$ cat src/rtl/multicycle_control.sv
// rtl/multicycle_control.sv - multi-cycle instruction sequencing FSM for the single-issue RISC-V core
module multicycle_control #(
    parameter int unsigned RESET_PC_HOLD = 1
) (
    input  logic        clk,
    input  logic        rst_n,
    input  logic [6:0]  instOpcode,
    input  logic [2:0]  funct3,
    input  logic        isZero,
    input  logic        mem_ready,
    output logic [1:0]  ALUop,
    output logic        alu_src_a,
    output logic [1:0]  alu_src_b,
    output logic        pc_write,
    output logic [1:0]  pc_source,
    output logic        ir_write,
    output logic        iord,
    output logic        mem_read,
    output logic        mem_write,
    output logic        reg_write,
    output logic [1:0]  mem_to_reg,
    output logic        trap,
    output logic [31:0] retired,
    output logic [3:0]  state_o
);

    localparam logic [3:0] S_RESET     = 4'd0;
    localparam logic [3:0] S_FETCH     = 4'd1;
    localparam logic [3:0] S_DECODE    = 4'd2;
    localparam logic [3:0] S_MEM_ADDR  = 4'd3;
    localparam logic [3:0] S_MEM_READ  = 4'd4;
    localparam logic [3:0] S_MEM_WB    = 4'd5;
    localparam logic [3:0] S_MEM_WRITE = 4'd6;
    localparam logic [3:0] S_EXEC_R    = 4'd7;
    localparam logic [3:0] S_EXEC_I    = 4'd8;
    localparam logic [3:0] S_ALU_WB    = 4'd9;
    localparam logic [3:0] S_BRANCH    = 4'd10;
    localparam logic [3:0] S_JAL       = 4'd11;
    localparam logic [3:0] S_TRAP      = 4'd15;

    localparam logic [6:0] OP_LOAD   = 7'h03;
    localparam logic [6:0] OP_STORE  = 7'h23;
    localparam logic [6:0] OP_RTYPE  = 7'h33;
    localparam logic [6:0] OP_ITYPE  = 7'h13;
    localparam logic [6:0] OP_BRANCH = 7'h63;
    localparam logic [6:0] OP_JAL    = 7'h6F;

    localparam logic [3:0] HOLD_LAST = 4'(RESET_PC_HOLD - 1);

    logic [3:0]  state_q, state_d;
    logic [3:0]  hold_q, hold_d;
    logic [31:0] retired_q;
    logic        retire;
    logic        branch_legal;
    logic        branch_taken;

    assign branch_legal = (funct3 == 3'b000) || (funct3 == 3'b001);
    assign branch_taken = ((funct3 == 3'b000) && isZero) || ((funct3 == 3'b001) && !isZero);

    always_comb begin
        state_d = state_q;
        hold_d  = hold_q;
        retire  = 1'b0;
        case (state_q)
            S_RESET: begin
                if (hold_q == HOLD_LAST) begin
                    state_d = S_FETCH;
                    hold_d  = 4'd0;
                end else begin
                    hold_d = hold_q + 4'd1;
                end
            end
            S_FETCH:     if (mem_ready) state_d = S_DECODE;
            S_DECODE: begin
                case (instOpcode)
                    OP_LOAD, OP_STORE: state_d = S_MEM_ADDR;
                    OP_RTYPE:          state_d = S_EXEC_R;
                    OP_ITYPE:          state_d = S_EXEC_I;
                    OP_BRANCH:         state_d = S_BRANCH;
                    OP_JAL:            state_d = S_JAL;
                    default:           state_d = S_TRAP;
                endcase
            end
            S_MEM_ADDR:  state_d = (instOpcode == OP_STORE) ? S_MEM_WRITE : S_MEM_READ;
            S_MEM_READ:  if (mem_ready) state_d = S_MEM_WB;
            S_MEM_WB: begin
                state_d = S_FETCH;
                retire  = 1'b1;
            end
            S_MEM_WRITE: begin
                if (mem_ready) begin
                    state_d = S_FETCH;
                    retire  = 1'b1;
                end
            end
            S_EXEC_R, S_EXEC_I: state_d = S_ALU_WB;
            S_ALU_WB, S_JAL: begin
                state_d = S_FETCH;
                retire  = 1'b1;
            end
            S_BRANCH: begin
                // Unsupported branch conditions trap rather than retire.
                if (branch_legal) begin
                    state_d = S_FETCH;
                    retire  = 1'b1;
                end else begin
                    state_d = S_TRAP;
                end
            end
            S_TRAP:  state_d = S_TRAP;
            default: state_d = S_TRAP;
        endcase
    end

    always_comb begin
        ALUop      = 2'b00;
        alu_src_a  = 1'b0;
        alu_src_b  = 2'b00;
        pc_write   = 1'b0;
        pc_source  = 2'b00;
        ir_write   = 1'b0;
        iord       = 1'b0;
        mem_read   = 1'b0;
        mem_write  = 1'b0;
        reg_write  = 1'b0;
        mem_to_reg = 2'b00;
        trap       = 1'b0;
        case (state_q)
            S_FETCH: begin
                mem_read  = 1'b1;
                alu_src_b = 2'b01;
                ir_write  = mem_ready;
                pc_write  = mem_ready;
            end
            S_DECODE:   alu_src_b = 2'b11;
            S_MEM_ADDR, S_EXEC_I: begin
                alu_src_a = 1'b1;
                alu_src_b = 2'b10;
            end
            S_MEM_READ: begin
                mem_read = 1'b1;
                iord     = 1'b1;
            end
            S_MEM_WB: begin
                reg_write  = 1'b1;
                mem_to_reg = 2'b01;
            end
            S_MEM_WRITE: begin
                mem_write = 1'b1;
                iord      = 1'b1;
            end
            S_EXEC_R: begin
                alu_src_a = 1'b1;
                ALUop     = 2'b10;
            end
            S_ALU_WB:   reg_write = 1'b1;
            S_BRANCH: begin
                alu_src_a = 1'b1;
                ALUop     = 2'b01;
                pc_source = 2'b01;
                pc_write  = branch_taken;
            end
            S_JAL: begin
                pc_write   = 1'b1;
                pc_source  = 2'b10;
                reg_write  = 1'b1;
                mem_to_reg = 2'b10;
            end
            S_TRAP:     trap = 1'b1;
            default: ;
        endcase
    end

    always_ff @(posedge clk or negedge rst_n) begin
        if (!rst_n) begin
            state_q   <= S_RESET;
            hold_q    <= 4'd0;
            retired_q <= 32'd0;
        end else begin
            state_q <= state_d;
            hold_q  <= hold_d;
            if (retire) retired_q <= retired_q + 32'd1;
        end
    end

    assign retired = retired_q;
    assign state_o = state_q;

endmodule

$ cat config.mk
export PLATFORM = ihp-sg13g2
export DESIGN_NAME = multicycle_control
export DESIGN_NICKNAME = d
export VERILOG_FILES = /design/src/rtl/multicycle_control.sv
export SDC_FILE = /design/constraint.sdc
export NUM_CORES = 1
export LEC_CHECK = 0
export ABC_AREA = 1
export BUFFER_PORTS_ARGS = -buffer_cell sg13g2_buf_4
export CAP_MARGIN = 20
export CORE_AREA = 20 20 98 132
export DETAILED_ROUTE_END_ITERATION = 12
export DIE_AREA = 0 0 118 152
export GPL_TIMING_DRIVEN = 0
export PLACE_DENSITY = 0.8
export REMOVE_ABC_BUFFERS = 1
export SLEW_MARGIN = 0
export SYNTH_ARGS = -nofsm -noshare
export SYNTH_HDL_FRONTEND = slang
export SYNTH_SLANG_ARGS = --single-unit
$ cat constraint.sdc
create_clock -name clk -period 1.7 [get_ports clk]
set_input_delay 0.34 -clock clk [delete_from_list [all_inputs] [get_ports clk]]
set_output_delay 0.34 -clock clk [all_outputs]
set_load 0.005 [all_outputs]
==> results of run 1 <==
==> report_power, final <==
| part | internal, mW | switching, mW |
|---|---|---|
| registers | 1.23 | 0 |
| logic | 0.0181 | 0.0196 |
| clock network | 0.194 | 0.187 |
| total | 1.44 | 0.207 |
==> worst min-delay path by stage <==
| stage | from | cells after the start | end |
|---|---|---|---|
| floorplan | hold_q[2] | 2 | hold_q[2] |
| global placement | retired[31] | 1 | retired[31] |
| detailed placement | hold_q[2] | 2 | hold_q[2] |
| CTS | hold_q[2] | 2 | hold_q[2] |
| global route | hold_q[2] | 2 | hold_q[2] |
| finish | hold_q[2] | 2 | hold_q[2] |
==> flip-flops by register name, indices dropped and copies added, names as in the netlist <==
| register | flops |
|---|---|
| hold_q | 4 |
| retired | 32 |
| state_o | 4 |
==> cells in the mapped netlist (all sizes together) <==
| cell | instances | area [sq um] |
|---|---|---|
| o21ai | 7 | 63.5 |
| nor2 | 39 | 301 |
| a21o | 1 | 12.7 |
| xnor2 | 13 | 189 |
| and3 | 1 | 12.7 |
| nand2 | 30 | 221 |
| nand3 | 17 | 154 |
| nor3 | 11 | 107 |
| nand4 | 5 | 54.4 |
| nand2b | 1 | 9.07 |
| dfrbpq | 40 | 1960 |
| a22oi | 4 | 43.4 |
| inv | 37 | 218 |
| and2 | 1 | 9.07 |
| nor2b | 8 | 72.6 |
| a21oi | 16 | 145 |
| buf | 2 | 14.5 |
| xor2 | 9 | 131 |
| nor4 | 1 | 10.9 |
==> critical path: stages (launching register included) <==
cell and delay, ps:
dfrbpq_1 260, nor2_2 120, inv_1 100, nor2_1 140, inv_1 70, nor2_1 100, nor2_1 50, o21ai_1 50
buf_4 120
==> metrics by stage <==
step	setup TNS, ps	std cells	setup slack [ps]
final	0	325	137
after global routing	-4.05	325	-4.05
after CTS	0	322	74.1
after detailed placement	-363	312	-103
after global placement	-308	306	-84.5
after floorplan	0	241	288
==> layout make-up <==
cell class | instances | area share [%]
clock buffer | 9 | 2.68
inverter | 37 | 4.46
multi-input combinational | 164 | 31.8
sequential | 40 | 40.2
timing repair buffer | 75 | 20.9
==> routing by layer <==
metal / vias up / track usage [%] / share of wire [%]
Metal2: 808 / 15.7 / 56
Metal4: 0 / 0 / 1.6
Metal3: 28 / 8.59 / 42
Metal5: - / 0 / 0
Metal1: 974 / - / -
==> kinds of logic (layout without fill, tap and decap cells) <==
| family | count (synthesis) | count (layout) | synth area share, % |
|---|---|---|---|
| AO/OA/AOI/OAI | 28 | 28 | 7.10 |
| AND/OR/NAND/NOR | 114 | 114 | 25.5 |
| flip-flops | 40 | 40 | 52.6 |
| buffers and inverters | 39 | 121 | 6.23 |
| XOR/XNOR | 22 | 22 | 8.56 |
==> timing repair <==
item	4_1_cts	5_1_grt
gates resized for setup	0	3
setup buffers	1	3
endpoints found under the setup margin	2	12
pin swaps	2	2
==> results.ini, run 1 <==
[status]
status=complete, no violations

[clocking]
clk_latency_ps=220
cts_tree=done
h-tree-depth=3
ctsHoldBuffers=0
root_buffer=buf_4
clockBufferDepth=2
clk_pin_slew_ps=40
clock_sinks=40
cts_made_buffers=9

[critical_path]
cp-end-kind=primary output
crit_start=state_o[2]
r2r_start=state_o[1]
setup.worst_path.end=pc_write
critPathKind=flip-flop to primary output
rr_worst_depth=10
critPathArrivalTime_ps=1220
critical_path_peak_fanout=6
reg2reg_to=retired[25]
startpoint_type=flip-flop
cp.required_ps=1360
reg2reg_slack_ps=140

[pwr]
power_leakage_nw=240
powerDensity_mw_per_mm2=338
finalPower_mw=1.65
max-vdd-ir-drop_mv=1.66

[floorplan]
core_area_sq_mm=0.00823
num_rows=28
dieArea_sq_mm=0.0179
die_y_um=152
nWellTaps=0
start_util_pct=45.3
die_w_um=118
io_pins=66

[placement]
place.gp.congestion=0.565
dp_hpwl_mm=6.14
placed_area_sq_mm=0.00470
numPortBuffers=65

[global_route]
grt_pass1_wl_mm=11.8
grt-ovfl-total=0
antenna_found_initial=0
grt_use_total_pct=5.87
grt_pass1_vias=1834
grt_max_degree=9

[yosys]
yosys.cell_types.count=23
synth_area_sq_mm=0.00373
yosysSeqAreaShare_pct=52.6
yosys_warnings=1
synthCells=243
ys_seq_elements=40
syn_area_per_cell_sq_um=15.3

[final_layout]
final_nets=341
final_util_pct=59.3
layout-drive-gt1-share_pct=27.1
regArea_sq_mm=0.00196
final_common_cell=buf_4
multiInputGateArea_sq_mm=0.00155
syn_to_final_growth_pct=30.8
antennaDiodeCount=0
fill_cells=451
design_area_sq_mm=0.00488
final_cell_mix=74 x buf_4, 40 x dfrbpq_1, 34 x inv_1, 33 x nor2_1, 29 x nand2_1

[sta]
drv_slew=0
drv_fanout=0
max_slew.worst_pin.slew_ps=237
max_freq_ghz=0.640
skew_ps=3.74
post-route-min-period_ps=1560
hold_ws_ps=289
setup_viol=0
slew_headroom_pct=90.6
fin_crit_sh_pct=92.0
hold_viol=0

[drt]
vias=1810
avgViaCountPerCell=5.57
wire_per_inst_um=22.8
finalWirelength_mm=7.40
wl_metal2_mm=4.17
drcViolationCount=0
drt_first_pass_iters=4
drt_iter0_markers=109
antenna_left=0
wl_metal4_um=115
wl_metal3_mm=3.11

[flow_run]
maxCapViolations=0

[min_path]
hp-class=flip-flop to flip-flop

Power figures use the tool's default switching activity.
==> inputs of run 2 (changes only) <==
ABC_AREA = unset   (was 1)
CORE_AREA = 20 20 103 138   (was 20 20 98 132)
DIE_AREA = 0 0 123 158   (was 0 0 118 152)
PLACE_DENSITY = 0.79   (was 0.8)
==> results.ini, run 2 <==
[pwr]
powerDensity_mw_per_mm2=524
p_comb_share_pct=32.5
intPower_mw=2.03
switching_share_pct=26.8
pwr-share-seq_pct=53.4
switchingPower_mw=0.743
pwr-share-clk_pct=14.1
power_leakage_nw=288
max-vdd-ir-drop_mv=3.44

[sta]
hold_viol=0
setup_viol=0
rsz0062_at_grt=no
fin_crit_sh_pct=92.7
setup_ws_ps=124
skew_ps=4.11
drv_slew=0
post-route-min-period_ps=1580
drv_fanout=0
fin_tns_setup_ps=0
slew_headroom_pct=83.1
max_freq_ghz=0.634
max_slew.worst_pin.slew_ps=424

[yosys]
ys_top_cells_by_area=dfrbpq_1 47%, xnor2_1 7.0%, nand2_1 5.2%, xor2_1 5.2%, nor2_1 4.7%
synth_flop_cell=dfrbpq_1
synth_common_cells=40 x dfrbpq_1, 30 x nand2_1, 27 x nor2_1
yosys.cell_types.count=28
synth_area_sq_mm=0.00416
synth_top_cell_by_area=dfrbpq_1
yosys_warnings=1
yosysSeqAreaShare_pct=47.1
ys_seq_elements=40
yosysMostFrequentCell=dfrbpq_1
syn_area_per_cell_sq_um=15.8
synth_top_area_share_pct=47.1
synthCells=263

[drt]
antenna_left=0
wire_per_inst_um=25.0
avgViaCountPerCell=6.06
drt_first_pass_iters=5
finalWirelength_mm=8.61
vias=2089
drt_iter0_markers=97
drcViolationCount=0

[clocking]
root_buffer=buf_4
h-tree-depth=3
clk_pin_slew_ps=40
cts_setup_buffers=0
clockBufferDepth=2
cts_tree=done
cts_made_buffers=9
clock_sinks=40
clk_latency_ps=220

[final_layout]
final_common_cell=buf_4
antennaDiodeCount=0
layout-drive-gt1-share_pct=24.9
syn_to_final_growth_pct=27.2
final_nets=361
fill_cells=520
final_util_pct=56.5
largest_reg_flops=32
final_cell_mix=74 x buf_4, 40 x dfrbpq_1, 30 x nand2_1, 27 x nor2_1, 20 x xnor2_1

[global_route]
grt_max_degree=9
grt-ovfl-total=0
grt_pass1_vias=2056
grt_pass1_wl_mm=13.3
grt_use_total_pct=6.21
antenna_found_initial=0

[critical_path]
cp-end-kind=flip-flop
slowest_stage=dfrbpq_1
crit_buf_inv=5
cp.required_ps=1800
critical_path_peak_fanout=8
startpoint_type=flip-flop
crit_family=buffers and inverters
critPathArrivalTime_ps=1670
crit_path_frequent_cell=buf_2
critPathKind=flip-flop to flip-flop
cpPeakStageDelay_ps=190
path_cells=buf_2 > buf_2 > nand2b_1 > nand2_1 > a22oi_1 > buf_1 > buf_1 > buf_2 > nor4_1 > xor2_1

[placement]
place.gp.congestion=0.559
numPortBuffers=65
dp_hpwl_mm=6.96
post-place-ws_ps=12.4

[floorplan]
dieArea_sq_mm=0.0194
die_y_um=158
num_rows=30
io_pins=66
die_w_um=123
core_area_sq_mm=0.00936
start_util_pct=44.4
nWellTaps=0

[status]
status=complete, no violations

[flow_run]
maxCapViolations=0

[min_path]
hp-class=flip-flop to flip-flop

[run 2: cell count changes after synthesis, moves of 7 or more]
| cell | delta |
|---|---|
| inv_1 | -18 |
| nand4_1 | +7 |
| nor2_1 | -7 |
| nor3_1 | +7 |
| xnor2_1 | +7 |
[run 2: final timing paths]
check                           startpoint          end  slack, ps  depth (start not counted)
worst max-delay path            state_o[0]  retired[22]        120                         10
worst min-delay path             hold_q[3]    hold_q[3]        280                          1
worst max register to register  state_o[0]  retired[22]        120                         10
worst min register to register   hold_q[3]    hold_q[3]        280                          1
max in group asynchronous            rst_n   retired[9]        860                          3
min in group asynchronous            rst_n  retired[17]        450                          2
[run 2: power by group through the flow]
stage / Sequential (mW) / Clock [mW] / Combinational [mW]
final: 1.48 / 0.391 / 0.899
after global routing: 1.49 / 0.435 / 0.986
after CTS: 1.48 / 0.406 / 0.899
after detailed placement: 1.49 / 0 / 0.894
after global placement: 1.57 / 0 / 0.762
after floorplan: 1.53 / 0 / 0.381
[run 2: final cells by class]
class                   count  area (sq um)  area share, %
clock buffers               9           131           2.47
inverters                  16          88.9           1.68
repair buffers             84          1090           20.6
flip-flops and latches     40          1960           37.0
multi-input cells         196          2020           38.2
[run 2: layer usage]
layer | share of wire (%) | track usage (%) | routed length (um)
Metal2 | 51 | 15.4 | 4410
Metal3 | 47 | 10.2 | 4090
Metal4 | 1.3 | 0 | 115
Metal5 | 0 | 0 | 0
[run 2: what timing repair did]
action / in CTS / in global routing
pin swaps: 0 / 0
gates resized for setup: 1 / 5
endpoints found under the hold margin: 0 / 0
endpoints found under the setup margin: 1 / 7
hold buffers: 0 / 0
[run 2: worst register-to-register path, stage by stage (launching register included)]
cell      delay (ps)
dfrbpq_1         190
buf_2            120
buf_2            140
nand2b_1         120
nand2_1           70
a22oi_1           60
buf_1            150
buf_1            140
buf_2            140
nor4_1           170
xor2_1           140
[run 2: cells by family (layout without fill, tap and decap cells)]
group / count (synthesis) / count (layout) / share of synthesized area [%]
DFF: 40 / 40 / 47.1
and+or+nand+nor: 128 / 128 / 28.2
AOI/OAI and AO/OA: 33 / 33 / 7.89
xor gates and xnor gates: 35 / 35 / 12.2
buffers and inverters: 27 / 109 / 4.54
[run 2: through the flow]
step	instance area, sq um	cells	power [mW]	hold slack [ps]
after floorplan	4060	252	1.91	260
after global placement	5000	317	2.33	268
after detailed placement	5140	336	2.39	273
after CTS	5270	345	2.79	284
after global routing	5290	345	2.91	290
final	5290	345	2.77	280
==> inputs of run 3 (changes only) <==
BUFFER_PORTS_ARGS = unset   (was -buffer_cell sg13g2_buf_4)
CTS_BUF_LIST = sg13g2_buf_16   (was unset)
DONT_BUFFER_PORTS = 1   (was unset)
PLACE_DENSITY = 0.7   (was 0.79)
==> results.ini, run 3 (synthesis results as in run 2) <==
[drt]
drcViolationCount=0
vias=1818
drt_first_pass_iters=4
wl_metal4_um=146
avgViaCountPerCell=6.66
wire_per_inst_um=28.6
wl_metal3_mm=3.59
drt_iter0_markers=124
antenna_left=0
wl_metal2_mm=4.07
finalWirelength_mm=7.80

[floorplan]
dieArea_sq_mm=0.0194
start_util_pct=44.4
nWellTaps=0
core_area_sq_mm=0.00936
die_y_um=158
num_rows=30
die_w_um=123
io_pins=66

[final_layout]
regArea_sq_mm=0.00196
fill_cells=538
syn_to_final_growth_pct=9.73
final_cell_mix=40 x dfrbpq_1, 30 x nand2_1, 27 x nor2_1, 20 x xnor2_1, 17 x nor3_1
largest_reg_flops=32
design_area_sq_mm=0.00456
multiInputGateArea_sq_mm=0.00201
layout-drive-gt1-share_pct=7.69
final_common_cell=dfrbpq_1
antennaDiodeCount=0
final_nets=289

[critical_path]
r2r_start=state_o[2]
slowest_stage=nor4_1
critical_path_peak_fanout=8
crit_family=buffers and inverters
critPathKind=flip-flop to flip-flop
crit_path_frequent_cell=buf_2
startpoint_type=flip-flop
critPathArrivalTime_ps=1560
cp.required_ps=1730
crit_buf_inv=4
cpPeakStageDelay_ps=180
crit_start=state_o[2]
path_cells=buf_1 > buf_2 > nand3b_1 > nor2_1 > a22oi_1 > buf_2 > buf_2 > nor4_1 > xor2_1
cp-end-kind=flip-flop

[placement]
numPortBuffers=0
post-place-ws_ps=-23.2
place.gp.congestion=0.564
dp_hpwl_mm=6.19
placed_area_sq_mm=0.00414

[flow_run]
maxCapViolations=0

[sta]
fin_crit_sh_pct=90.1
hold_viol=0
skew_ps=2.39
setup_ws_ps=168
max_freq_ghz=0.653
slew_headroom_pct=83.2
post-route-min-period_ps=1530
max_slew.worst_pin.slew_ps=420
setup_viol=0
drv_slew=0
hold_ws_ps=280
rsz0062_at_grt=no
drv_fanout=0

[clocking]
h-tree-depth=3
cts_made_buffers=9
cts_tree=done
clk_latency_ps=160
clk_pin_slew_ps=20
clock_sinks=40
root_buffer=buf_16
ctsHoldBuffers=0
clockBufferDepth=2

[global_route]
antenna_found_initial=0
grt-ovfl-total=0
grt_pass1_vias=1806
grt_max_degree=41
grt_use_total_pct=5.79
grt_pass1_wl_mm=12.2

[pwr]
power_leakage_nw=325
max-vdd-ir-drop_mv=3.81
powerDensity_mw_per_mm2=692

[min_path]
hp-class=primary input to async pin

[status]
status=complete, no violations

-- run 3: cell count changes in the layout (fill, tap and decap cells not counted) --
cell	before	now
buf_16	0	9
buf_1	15	7
nor4_2	5	4
buf_4	74	0
nor4_1	5	6
buf_2	4	5
-- run 3: metrics by stage --
| stage | power (mW) | utilization (%) | TNS (ps) | instances |
|---|---|---|---|---|
| 6_report | 3.16 | 48.7 | 0 | 273 |
| 5_1_grt | 3.32 | 48.7 | 0 | 273 |
| 4_1_cts | 3.17 | 48.6 | 0 | 273 |
| 3_5_place_dp | 2.11 | 44.3 | -25.9 | 264 |
| 3_3_place_gp | 2.06 | 43.3 | -2800 | 252 |
| 2_1_floorplan | 1.91 | - | 0 | 252 |
-- run 3: cell type report --
cell class	count	area share [%]
multi-input cells	196	44.1
flip-flops and latches	40	42.9
clock buffers	9	8.95
repair buffers	12	2.11
inverters	16	1.95
-- run 3: where the power goes --
part	total (mW)	internal, mW	switching, mW
logic	0.608	0.217	0.391
registers	1.50	1.41	0.0896
clock network	1.05	0.767	0.287
-- run 3: per-layer routing --
layer / global-route usage (%) / share of wire, % / vias to the layer above
Metal1: - / - / 955
Metal5: 0 / 0 / -
Metal3: 9.04 / 46 / 37
Metal2: 14.9 / 52 / 826
Metal4: 0.0503 / 1.9 / 0
-- run 3: final timing paths --
check | endpoint | slack [ps] | cells after the start
worst max register to register | retired[22] | 170 | 9
worst max-delay path | retired[22] | 170 | 9
max in group asynchronous | state_o[0] | 1390 | 0
worst min register to register | hold_q[3] | 280 | 1
min in group clk | hold_q[3] | 280 | 1
worst min-delay path | retired[5] | 280 | 0
-- run 3: repair_timing --
item	in CTS	in global routing
cloned	0	0
gates resized for setup	1	5
hold endpoints to repair	0	0
endpoints found under the setup margin	6	11
setup buffers	0	0
